**config.mk**
```make
export PLATFORM = ihp-sg13g2
export DESIGN_NAME = tdes_pass_scheduler_flat
export DESIGN_NICKNAME = d
export VERILOG_FILES = /design/src/rtl/tdes_pass_scheduler_if.sv /design/src/rtl/tdes_pass_scheduler.sv /design/src/flat_wrapper.sv
export SDC_FILE = /design/constraint.sdc
export NUM_CORES = 1
export LEC_CHECK = 0
export ABC_AREA = 0
export BUFFER_PORTS_ARGS = -buffer_cell sg13g2_buf_1
export CAP_MARGIN = 30
export CORE_UTILIZATION = 55
export DETAILED_ROUTE_END_ITERATION = 12
export HOLD_SLACK_MARGIN = 0.1
export PLACE_DENSITY = 0.79
export SYNTH_ARGS = -nofsm -noshare
export SYNTH_HDL_FRONTEND = slang
export SYNTH_SLANG_ARGS = --single-unit
export TNS_END_PERCENT = 1
```
**constraint.sdc**
```tcl
create_clock -name HCLK -period 1.6 [get_ports HCLK]
set_input_delay 0.16 -clock HCLK [delete_from_list [all_inputs] [get_ports HCLK]]
set_output_delay 0.16 -clock HCLK [all_outputs]
set_load 0.1 [all_outputs]
```
**src/rtl/tdes_pass_scheduler_if.sv**
```systemverilog
// rtl/tdes_pass_scheduler_if.sv - request/response and DES-core signals of the Triple-DES pass scheduler
//
// Purpose: bundles the host-side request/result signals and the single-DES
// core handshake into one interface.
// Modports:
//   slave  - the scheduler: consumes the request and core result, drives the
//            core command, busy, result and error.
//   master - the environment (bus controller plus DES core) on the other side.
interface tdes_pass_scheduler_if;
    logic        enable;
    logic        encryptionType;
    logic [63:0] data;
    logic [63:0] key1;
    logic [63:0] key2;
    logic [63:0] key3;
    logic        desStart;
    logic [63:0] desIn;
    logic [63:0] desKey;
    logic        desDecrypt;
    logic        desDone;
    logic [63:0] desOut;
    logic        busy;
    logic        outputEnable;
    logic [63:0] outputData;
    logic        error;

    modport slave (
        input  enable, encryptionType, data, key1, key2, key3, desDone, desOut,
        output desStart, desIn, desKey, desDecrypt, busy, outputEnable, outputData, error
    );

    modport master (
        output enable, encryptionType, data, key1, key2, key3, desDone, desOut,
        input  desStart, desIn, desKey, desDecrypt, busy, outputEnable, outputData, error
    );
endinterface

```
**src/rtl/tdes_pass_scheduler.sv**
```systemverilog
// rtl/tdes_pass_scheduler.sv - runs one Triple-DES operation as three passes through a shared DES core
//
// Purpose: latches a request, issues three single-DES passes (EDE for
// encrypt, DED for decrypt) with the proper key and direction, chains each
// pass result into the next, and aborts if the core does not answer within
// TIMEOUT_CYCLES wait cycles.
// Ports:
//   HCLK   - clock, rising edge
//   HRESET - synchronous active-high reset
//   bus    - tdes_pass_scheduler_if.slave: request (enable, encryptionType,
//            data, key1..key3), core command (desStart, desIn, desKey,
//            desDecrypt), core result (desDone, desOut), status and result
//            (busy, outputEnable, outputData, error). All outputs registered.
module tdes_pass_scheduler #(
    parameter int TIMEOUT_CYCLES = 64
) (
    input  logic                   HCLK,
    input  logic                   HRESET,
    tdes_pass_scheduler_if.slave   bus
);
    localparam logic [7:0] TMO_LIMIT = 8'(TIMEOUT_CYCLES);

    typedef enum logic [1:0] {
        ST_IDLE  = 2'd0,
        ST_ISSUE = 2'd1,
        ST_WAIT  = 2'd2
    } state_t;

    state_t      state_q, state_d;
    logic [1:0]  pass_q, pass_d;
    logic [7:0]  tmo_q, tmo_d;
    logic        enc_q, enc_d;
    logic [63:0] k1_q, k1_d;
    logic [63:0] k2_q, k2_d;
    logic [63:0] k3_q, k3_d;
    logic        des_start_q, des_start_d;
    logic [63:0] des_in_q, des_in_d;
    logic [63:0] des_key_q, des_key_d;
    logic        des_decrypt_q, des_decrypt_d;
    logic        busy_q, busy_d;
    logic        out_en_q, out_en_d;
    logic [63:0] out_data_q, out_data_d;
    logic        error_q, error_d;

    // Encrypt walks key1,key2,key3; decrypt walks them in reverse.
    function automatic logic [63:0] pick_key(input logic enc, input logic [1:0] p,
                                             input logic [63:0] a, input logic [63:0] b,
                                             input logic [63:0] c);
        case (p)
            2'd0:    pick_key = enc ? a : c;
            2'd1:    pick_key = b;
            default: pick_key = enc ? c : a;
        endcase
    endfunction

    // EDE / DED: the middle pass runs opposite to the outer two.
    function automatic logic pick_dec(input logic enc, input logic [1:0] p);
        pick_dec = (p == 2'd1) ? enc : ~enc;
    endfunction

    // State register
    always_ff @(posedge HCLK) begin
        if (HRESET) begin
            state_q <= ST_IDLE;
        end else begin
            state_q <= state_d;
        end
    end

    // Next-state logic
    always_comb begin
        state_d = state_q;
        case (state_q)
            ST_IDLE: begin
                if (bus.enable) state_d = ST_ISSUE;
            end
            ST_ISSUE: begin
                state_d = ST_WAIT;
            end
            ST_WAIT: begin
                // Completion is tested first so a done coinciding with the
                // timeout limit still finishes the operation.
                if (bus.desDone) begin
                    state_d = (pass_q == 2'd2) ? ST_IDLE : ST_ISSUE;
                end else if (tmo_q == TMO_LIMIT) begin
                    state_d = ST_IDLE;
                end
            end
            default: state_d = ST_IDLE;
        endcase
    end

    // Output / datapath next values
    always_comb begin
        pass_d        = pass_q;
        tmo_d         = tmo_q;
        enc_d         = enc_q;
        k1_d          = k1_q;
        k2_d          = k2_q;
        k3_d          = k3_q;
        des_start_d   = 1'b0;
        des_in_d      = des_in_q;
        des_key_d     = des_key_q;
        des_decrypt_d = des_decrypt_q;
        busy_d        = busy_q;
        out_en_d      = 1'b0;
        out_data_d    = out_data_q;
        error_d       = 1'b0;
        case (state_q)
            ST_IDLE: begin
                if (bus.enable) begin
                    enc_d         = bus.encryptionType;
                    k1_d          = bus.key1;
                    k2_d          = bus.key2;
                    k3_d          = bus.key3;
                    pass_d        = 2'd0;
                    busy_d        = 1'b1;
                    des_in_d      = bus.data;
                    des_key_d     = pick_key(bus.encryptionType, 2'd0, bus.key1, bus.key2, bus.key3);
                    des_decrypt_d = pick_dec(bus.encryptionType, 2'd0);
                    des_start_d   = 1'b1;
                end
            end
            ST_ISSUE: begin
                tmo_d = 8'd0;
            end
            ST_WAIT: begin
                if (bus.desDone) begin
                    if (pass_q != 2'd2) begin
                        des_in_d      = bus.desOut;
                        pass_d        = pass_q + 2'd1;
                        des_key_d     = pick_key(enc_q, pass_q + 2'd1, k1_q, k2_q, k3_q);
                        des_decrypt_d = pick_dec(enc_q, pass_q + 2'd1);
                        des_start_d   = 1'b1;
                    end else begin
                        out_data_d = bus.desOut;
                        out_en_d   = 1'b1;
                        busy_d     = 1'b0;
                    end
                end else if (tmo_q == TMO_LIMIT) begin
                    error_d = 1'b1;
                    busy_d  = 1'b0;
                end else begin
                    tmo_d = tmo_q + 8'd1;
                end
            end
            default: ;
        endcase
    end

    // Datapath and output registers
    always_ff @(posedge HCLK) begin
        if (HRESET) begin
            pass_q        <= 2'd0;
            tmo_q         <= 8'd0;
            enc_q         <= 1'b0;
            k1_q          <= 64'd0;
            k2_q          <= 64'd0;
            k3_q          <= 64'd0;
            des_start_q   <= 1'b0;
            des_in_q      <= 64'd0;
            des_key_q     <= 64'd0;
            des_decrypt_q <= 1'b0;
            busy_q        <= 1'b0;
            out_en_q      <= 1'b0;
            out_data_q    <= 64'd0;
            error_q       <= 1'b0;
        end else begin
            pass_q        <= pass_d;
            tmo_q         <= tmo_d;
            enc_q         <= enc_d;
            k1_q          <= k1_d;
            k2_q          <= k2_d;
            k3_q          <= k3_d;
            des_start_q   <= des_start_d;
            des_in_q      <= des_in_d;
            des_key_q     <= des_key_d;
            des_decrypt_q <= des_decrypt_d;
            busy_q        <= busy_d;
            out_en_q      <= out_en_d;
            out_data_q    <= out_data_d;
            error_q       <= error_d;
        end
    end

    assign bus.desStart     = des_start_q;
    assign bus.desIn        = des_in_q;
    assign bus.desKey       = des_key_q;
    assign bus.desDecrypt   = des_decrypt_q;
    assign bus.busy         = busy_q;
    assign bus.outputEnable = out_en_q;
    assign bus.outputData   = out_data_q;
    assign bus.error        = error_q;
endmodule

```
**src/flat_wrapper.sv**
```systemverilog
// flat-port wrapper written by rule: the top's interface ports become plain ports
module tdes_pass_scheduler_flat 
#(
    parameter int TIMEOUT_CYCLES = 64
)
  (HCLK, HRESET, bus_enable, bus_encryptionType, bus_data, bus_key1, bus_key2, bus_key3, bus_desDone, bus_desOut, bus_desStart, bus_desIn, bus_desKey, bus_desDecrypt, bus_busy, bus_outputEnable, bus_outputData, bus_error);
  tdes_pass_scheduler_if bus_i ();
  input  logic HCLK;
  input  logic HRESET;
  input wire logic [$bits(bus_i.enable)-1:0] bus_enable;
  input wire logic [$bits(bus_i.encryptionType)-1:0] bus_encryptionType;
  input wire logic [$bits(bus_i.data)-1:0] bus_data;
  input wire logic [$bits(bus_i.key1)-1:0] bus_key1;
  input wire logic [$bits(bus_i.key2)-1:0] bus_key2;
  input wire logic [$bits(bus_i.key3)-1:0] bus_key3;
  input wire logic [$bits(bus_i.desDone)-1:0] bus_desDone;
  input wire logic [$bits(bus_i.desOut)-1:0] bus_desOut;
  output wire logic [$bits(bus_i.desStart)-1:0] bus_desStart;
  output wire logic [$bits(bus_i.desIn)-1:0] bus_desIn;
  output wire logic [$bits(bus_i.desKey)-1:0] bus_desKey;
  output wire logic [$bits(bus_i.desDecrypt)-1:0] bus_desDecrypt;
  output wire logic [$bits(bus_i.busy)-1:0] bus_busy;
  output wire logic [$bits(bus_i.outputEnable)-1:0] bus_outputEnable;
  output wire logic [$bits(bus_i.outputData)-1:0] bus_outputData;
  output wire logic [$bits(bus_i.error)-1:0] bus_error;
  assign bus_i.enable = bus_enable;
  assign bus_i.encryptionType = bus_encryptionType;
  assign bus_i.data = bus_data;
  assign bus_i.key1 = bus_key1;
  assign bus_i.key2 = bus_key2;
  assign bus_i.key3 = bus_key3;
  assign bus_i.desDone = bus_desDone;
  assign bus_i.desOut = bus_desOut;
  assign bus_desStart = bus_i.desStart;
  assign bus_desIn = bus_i.desIn;
  assign bus_desKey = bus_i.desKey;
  assign bus_desDecrypt = bus_i.desDecrypt;
  assign bus_busy = bus_i.busy;
  assign bus_outputEnable = bus_i.outputEnable;
  assign bus_outputData = bus_i.outputData;
  assign bus_error = bus_i.error;
  tdes_pass_scheduler #(.TIMEOUT_CYCLES(TIMEOUT_CYCLES)) u_core (.HCLK(HCLK), .HRESET(HRESET), .bus(bus_i));
endmodule
```
### Word level (Yosys, flattened, before mapping)

Cells that the tools add are included.

| operators by class | value |
|---|---|
| add/sub/neg operators | 2 |
| equal/unequal tests | 13 |
| multiplexer cells | 40 |
| bitwise logic cells | 5 |
| reduce and logical (&&, ||, !) cells | 12 |

Operators with widths:

| operator | count |
|---|---|
| 64-bit two-way mux | 9 |
| 64-bit case mux with 2 select lines | 3 |
| 8-bit two-way mux | 2 |
| 8-bit case mux with 2 select lines | 1 |
| 1-bit two-way mux | 14 |
| 2-bit two-way mux | 6 |
| 2-bit inequality test (second input constant) | 5 |
| 8-bit by 1-bit adder with 8-bit output (second input constant) | 1 |
| 8-bit by 7-bit == test with 1-bit output (second input constant) | 1 |
| 4-bit AND reduction | 2 |
| 1-bit case mux with 2 select lines | 3 |
| 2-bit case mux with 3 select lines | 1 |
| 3-bit AND reduction | 2 |
| 3-bit OR reduction | 2 |
| 1-bit inverter | 5 |
| 2-bit by 1-bit == test with 1-bit output (second input constant) | 2 |
| 2-bit == test (second input constant) | 2 |
| 2-bit zero test | 2 |
| 2-bit case mux with 2 select lines | 1 |
| 2-bit AND reduction | 2 |
| 2-bit nonzero test | 2 |
| 3-bit by 2-bit inequality test with 1-bit output (second input constant) | 1 |
| 3-bit inequality test (second input constant) | 1 |
| 2-bit by 1-bit adder with 2-bit output (second input constant) | 1 |
| 2-bit by 1-bit inequality test with 1-bit output (second input constant) | 1 |

| storage, ports and cells | value |
|---|---|
| register bits after elaboration | 402 |
| output and inout bits | 197 |
| logic and storage cells | 87 |

### Depth between registers and ports, before layout

Gate-level depths: netlist of the first run.

| depth | value |
|---|---|
| word-level depth | 6 |
| depth in mapped cells | 11 |
| depth with buffers taken out | 5 |

### Worst setup path after synthesis of the first run

Ideal clock, no wire load.

| timing path | value |
|---|---|
| kind | register -> register |
| start point | register u_core.state_q[1] |
| end point | register u_core.des_in_q[27], in the netlist u_core.bus.desIn[27] |
| library setup time | 0.124 ns |
| data arrival time | 1.041 ns |
| slack | 0.435 ns |
| cell stages (with the launch flop) | 12 |
| clock period less this slack | 1.165 ns |
| cells stage by stage | dfrbpq_1 -> buf_8 -> nor2b_2 -> buf_8 -> nand3_1 -> buf_4 -> and2_1 -> buf_4 -> buf_16 -> buf_8 -> a21oi_2 -> nor2_1 |

| between the ends | value |
|---|---|
| word-level cells in the longest chain between the ends | 3 |

RTL lines:

| what | line | RTL |
|---|---|---|
| from (decl) | tdes_pass_scheduler.sv:29 | `state_t state_q, state_d;` |
| from (signal assigned) | tdes_pass_scheduler.sv:66 | `state_q <= state_d;` |
| 2-bit == test / 2-bit zero test (equally long branches) | tdes_pass_scheduler.sv:109 | `case (state_q)` |
| 2-bit by 1-bit inequality test with 1-bit output (no source line) (tied with other cells) | - |  |
| 4-bit AND reduction (no source line) | - |  |
| to (signal assigned) | tdes_pass_scheduler.sv:176 | `des_in_q <= des_in_d;` |
| to (decl) | tdes_pass_scheduler.sv:37 | `logic [63:0] des_in_q, des_in_d;` |

Several ways; a longest one is shown, not always the timed one.
A chain may end at the register's enable or synchronous reset.

### Worst setup path in the final report of the first run

| timing path | value |
|---|---|
| start point | register u_core.state_q[1] |
| end point | register u_core.des_in_q[11], in the netlist u_core.bus.desIn[11] |

Same word-level chain as after synthesis.

==> results of run 1 <==
==> logic make-up after synthesis <==
family	Yosys count	synth area share, %
muxes	128	5.96
and+or+nand+nor	891	18.1
xor gates and xnor gates	6	0.224
DFF	402	50.6
buffers and inverters	241	6.57
other	1	0.0186
AOI/OAI and AO/OA	722	18.5
==> metal layers <==
layer / part of all wire, % / global-route usage, % / vias to the layer above / routed length (um)
Metal4: 11 / 3.01 / 41 / 12900
Metal1: - / - / 11042 / -
Metal3: 39 / 22.8 / 1620 / 46700
Metal5: 0.15 / 0.0153 / - / 177
Metal2: 50 / 42.2 / 11121 / 58600
==> registers in the layout (all words and copies together), names as in the netlist <==
name and flops:
u_core.bus.desIn 64, u_core.bus.desKey 64, u_core.state_q 2, u_core.bus.outputEnable 1, u_core.bus.outputData 64, u_core.tmo_q 8
u_core.bus.desStart 1, u_core.k2_q 64, u_core.bus.desDecrypt 1, u_core.k1_q 64, u_core.enc_q 1, u_core.k3_q 64
u_core.bus.error 1, u_core.bus.busy 1, u_core.pass_q 2
==> layout make-up <==
type	count	area, um2
flip-flops and latches	402	19700
multi-input cells	1747	16700
fillers	2806	16000
repair buffers	1209	12100
tie cells	402	2920
clock buffers	66	2800
inverters	7	38.1
==> cell usage in the layout, fill, tap and decap left out, types with 4 or more instances in the layout <==
master,count
buf_1,811
nand2_1,645
dfrbpq_1,402
tiehi,402
a21oi_1,357
dlygate4sd3_1,320
o21ai_1,198
mux2_1,128
nor2_1,79
nor2b_1,67
a221oi_1,66
nand3b_1,66
a22oi_1,64
buf_16,57
buf_2,57
a21oi_2,36
buf_8,25
inv_1,7
and2_1,5
nand3_1,5
nand4_1,5
buf_4,5
nand2b_1,4
==> power by group through the flow <==
stage / Combinational [mW] / Clock [mW] / Sequential (mW)
final: 4.06 / 8.64 / 14.6
after global routing: 4.32 / 8.98 / 14.7
after CTS: 3.90 / 8.54 / 14.6
after detailed placement: 3.41 / 0 / 14.7
after global placement: 3.33 / 0 / 14.7
after floorplan: 1.56 / 0 / 15.6
==> worst register-to-register path, delay by kind of cell (launching register included) <==
family                 cells  stage delay [ps]
buffers and inverters      4              670
AND/OR/NAND/NOR            3              250
flip-flops                 1              170
AO/OA/AOI/OAI              2              320
==> per-stage QoR <==
stage	setup TNS (ps)	power, mW	utilization, %
after floorplan	0	17.2	-
after global placement	0	18.0	65.7
after detailed placement	0	18.1	65.7
after CTS	0	27.1	77.1
after global routing	-22.4	28.0	77.2
final	0	27.4	77.2
==> worst max path at each step <==
stage | slack, ps | end | start | cells after the start
after floorplan | 440 | u_core.bus.desIn[27] | u_core.state_q[1] | 11
after global placement | 190 | u_core.k2_q[40] | u_core.state_q[1] | 7
after detailed placement | 110 | u_core.k2_q[40] | u_core.state_q[1] | 7
after CTS | 100 | u_core.k2_q[40] | u_core.state_q[1] | 7
after global routing | -20 | u_core.bus.desKey[41] | u_core.state_q[0] | 7
final | 70 | u_core.bus.desIn[11] | u_core.state_q[1] | 9
==> timing repair <==
action                     4_1_cts  5_1_grt
hold buffers                   320        0
setup endpoints to repair        0       22
setup buffers                    0        2
hold endpoints to repair       320        0
gates resized for setup          0        9
==> results.yml, run 1 <==
global_route:
  grt_usage_pct: 16.5
  antenna_found_initial: 0
  grt_pass1_wl_um: 174000
  grt_overflow: 0
  grt_max_degree: 9
  grt_pass1_vias: 22921
floorplan:
  start_util_pct: 55.4
  die_y_um: 301
  core_area_um2: 70200
  boundaryPins: 522
  placementRows: 70
  die_area_um2: 90700
  n_tap_cell: 0
  die_w_um: 301
final_layout:
  drive_gt1_share_pct: 4.93
  num_antenna_cells: 0
  finalNetCount: 4154
  final_cell_area_um2: 54200
  area_growth_pct: 39.2
  instances_no_fill: 3833
yosys:
  synth.top_cell.area_share_pct: 50.6
  ys_warn_count: 1
  syn_area_um2: 38900
  syn_inst: 2391
  syn_area_per_cell_um2: 16.3
  yosys-top-cells-area: "dfrbpq_1, nand2_1, a21oi_1"
  synth_top_cell_by_area: "dfrbpq_1"
  post-synth-top-count-cell: "nand2_1"
  ys_top_cells_by_count: "nand2_1, dfrbpq_1, a21oi_1"
  synth_cell_types: 34
  synthFlopType: "dfrbpq_1"
  ys_ff_latch: 402
  yosysSeqAreaShare_pct: 50.6
place:
  hpwl_um: 81000
  place_ws_ps: 114
  portBuffers: 521
  dp.cells: 3445
  placedInstanceArea_um2: 46200
  gp_congestion: 0.582
routing:
  via_count: 23824
  postRouteWirelength_um: 118000
  drt_first_pass_iters: 5
  drtIter0Drc: 1934
  via_per_inst: 6.22
  drtAntennaViolNets: 0
  wl_per_cell_um: 30.9
  drc_errors: 0
critical_path:
  path_delay_family: "buffers and inverters"
  crit_path_max_fanout: 8
  max_stage_delay_ps: 210
  criticalPathCategory: "reg -> reg"
  cp_num_buf_inv: 4
  worst_ep_required_time_ps: 1820
  cp-start-kind: "flip-flop"
  critPathMostFrequentCell: "buf_1"
  ff2ff_path_depth: 9
  crit-reg2reg-launch: "u_core.state_q[1]"
  r2r_slack_ps: 70
  reg2reg_to: "u_core.bus.desIn[11]"
  cp.arrival_ps: 1750
  endpoint_kind: "flip-flop"
  crit_slowest_cell: "buf_1"
  path_cells: "buf_1, nor2_2, nand2_1, buf_2, buf_1, buf_1, a22oi_1, a21oi_1, nor2_1"
cts:
  cts.htree.levels: 3
  clock_path_buffers: 3
  cts_tree: "done"
  clk-insertion-delay-late_ps: 360
  cts_buffers: 60
  clock-sinks: 402
  clk_pin_slew_ps: 30
  cts_root_buf: "buf_8"
worst_hold_path:
  whs_endpoint: "u_core.bus.error"
  hold_class: "in -> reg"
  hp-start: "bus_desDone"
  hold-path-cell-count: 3
power_and_ir_drop:
  switching_power_mw: 6.01
  power_leakage_nw: 1430
  powerDensity_nw_per_um2: 504
  power_frac_clock_pct: 31.6
  seq_power_share_pct: 53.6
  switching_share_pct: 22.0
  intPower_mw: 21.3
  ir_worst_vdd_v: 0.0121
  comb_power_share_pct: 14.8
timing:
  fmax_mhz: 654
  drv_slew: 0
  finalCritPeriodShare_pct: 95.6
  finalCriticalPeriod_ps: 1530
  hold_violations: 0
  whs_ps: 172
  timing.slew.headroom_pct: 80.2
  worstMarginPinSlew_ps: 496
  fin_skew_ps: 13.6
  fin_ws_ps: 70.7
  rsz0062_at_grt: "true"
  setup_violations: 0
  drv_fanout: 0
job:
  drv_cap: 0
status:
  status: "complete, no violations"
No activity file was read; power rests on OpenSTA's default activity.
==> run 2: changes to the inputs <==
GPL_TIMING_DRIVEN = 0   (was unset)
==> run 2 against run 1 <==
Clock skew shrank 1.5 ps. Sequential cell count is the same. Clock-buffer cell count is the same. Setup slack lost 71 ps. Register-to-register slack lost 70 ps. First-iteration DRC count grew 22%. The run now ends with setup timing unresolved. Combinational power grew 9.6%. Critical path type unchanged. Fmax shrank 4.4%. Sequential share of layout area shrank 1.0 points.
==> results.yml, run 2 (synthesis gave the netlist of run 1 again) <==
floorplan:
  start_util_pct: 55.4
  die_w_um: 301
  core_area_um2: 70200
  boundaryPins: 522
  placementRows: 70
  die_y_um: 301
  die_area_um2: 90700
  n_tap_cell: 0
timing:
  whs_ps: 214
  fin_skew_ps: 12.0
  drv_fanout: 0
  timing.slew.headroom_pct: 79.8
  hold_violations: 0
  setup_violations: 1
  worstMarginPinSlew_ps: 506
  tns_ps: -0.0561
  fmax_mhz: 625
  finalCriticalPeriod_ps: 1600
  fin_ws_ps: -0.0561
  drv_slew: 0
  rsz0062_at_grt: "true"
  finalCritPeriodShare_pct: 100
routing:
  via_count: 24951
  routed.top_layer: "Metal5"
  postRouteWirelength_um: 132000
  drt_first_pass_iters: 5
  via_per_inst: 6.37
  route.metal3.wl_um: 52400
  drtIter0Drc: 2365
  wl_metal2_um: 62800
  drtAntennaViolNets: 0
  wl_metal4_um: 16700
  wl_per_cell_um: 33.8
  drc_errors: 0
critical_path:
  cp-start-kind: "flip-flop"
  criticalPathCategory: "reg -> reg"
  endpoint_kind: "flip-flop"
  crit_path_max_fanout: 8
  crit-reg2reg-launch: "u_core.enc_q"
  r2r_slack_ps: -0.06
  ff2ff_path_depth: 8
  cp.arrival_ps: 1820
  worst_ep_required_time_ps: 1820
  reg2reg_to: "u_core.bus.desKey[10]"
global_route:
  grt_overflow: 0
  grt_max_degree: 11
  grt_pass1_wl_um: 191000
  grt_usage_pct: 18.4
  grt_pass1_vias: 23997
  antenna_found_initial: 0
cts:
  cts_tree: "done"
  cts_root_buf: "buf_8"
  clk-insertion-delay-late_ps: 360
  cts_buffers: 60
  cts_setup_buffers: 0
  clock_path_buffers: 3
  clk_pin_slew_ps: 30
  cts.htree.levels: 3
  clock-sinks: 402
worst_hold_path:
  hold_class: "in -> reg"
  whs_endpoint: "u_core.bus.desKey[59]"
  hp-start: "HRESET"
  hold-path-cell-count: 5
final_layout:
  num_antenna_cells: 0
  layout_commonest_cell: "buf_1"
  area_growth_pct: 43.3
  final_core_util_pct: 79.4
  drive_gt1_share_pct: 8.35
  finalNetCount: 4235
  final_cell_mix: "buf_1, nand2_1, dfrbpq_1, tiehi, a21oi_1"
  instances_no_fill: 3914
power_and_ir_drop:
  ir_worst_vdd_v: 0.0247
  power_leakage_nw: 1360
  p_total_mw: 27.7
  powerDensity_nw_per_um2: 497
place:
  gp_congestion: 0.567
  portBuffers: 519
  hpwl_um: 93900
  dp.cells: 3524
job:
  drv_cap: 0
status:
  status: "finished, violations left"
  violations: "setup timing"
run 2: worst max-delay path by stage:
| stage | startpoint | to | slack (ps) | depth (start not counted) |
|---|---|---|---|---|
| after global placement | HRESET | u_core.k3_q[42] | 50 | 5 |
| after CTS | u_core.state_q[1] | u_core.bus.desIn[54] | 2 | 12 |
| after floorplan | u_core.state_q[1] | u_core.bus.desIn[27] | 440 | 11 |
| final | u_core.enc_q | u_core.bus.desKey[10] | -0.06 | 8 |
| after detailed placement | u_core.state_q[1] | u_core.bus.desKey[62] | -750 | 13 |
| after global routing | u_core.pass_q[1] | u_core.bus.desKey[10] | -40 | 10 |
run 2: stage by stage:
| step | setup slack, ps | cell area (um2) |
|---|---|---|
| global placement | 50.1 | 45600 |
| detailed placement | -746 | 47200 |
| global route | -43.0 | 55800 |
| finish | -0.0561 | 55800 |
| CTS | 2.41 | 55400 |
| floorplan | 435 | 41900 |
run 2: critical path, cell delays in order (launching register included):
cell,delay [ps]
dfrbpq_1,170
buf_4,110
buf_1,140
buf_1,290
mux2_1,240
a221oi_1,180
o21ai_1,130
o21ai_1,110
o21ai_1,90
run 2: final cells by class:
class,instances,area (um2)
sequential,402,19700
multi-input combinational,1747,16700
fill,2732,14400
timing repair buffer,1056,11100
tie,402,2920
clock buffer,66,2800
buffer,234,2560
inverter,7,38.1
run 2: metal layers:
metal / vias up / track usage, %
Metal1: 11212 / -
Metal2: 11680 / 45.8
Metal3: 1997 / 25.9
Metal4: 62 / 4.33
Metal5: - / 0
run 2: what timing repair did:
action | CTS | global route
gates resized for setup | 76 | 76
hold buffers | 322 | 0
pin swaps | 0 | 5
endpoints found under the hold margin | 321 | 0
endpoints found under the setup margin | 320 | 247
run 2: power by group:
part / total, mW / internal, mW / switching, mW
registers: 14.6 / 14.4 / 0.260
clock network: 8.63 / 5.55 / 3.08
logic: 4.45 / 1.60 / 2.85
total: 27.7 / 21.5 / 6.19
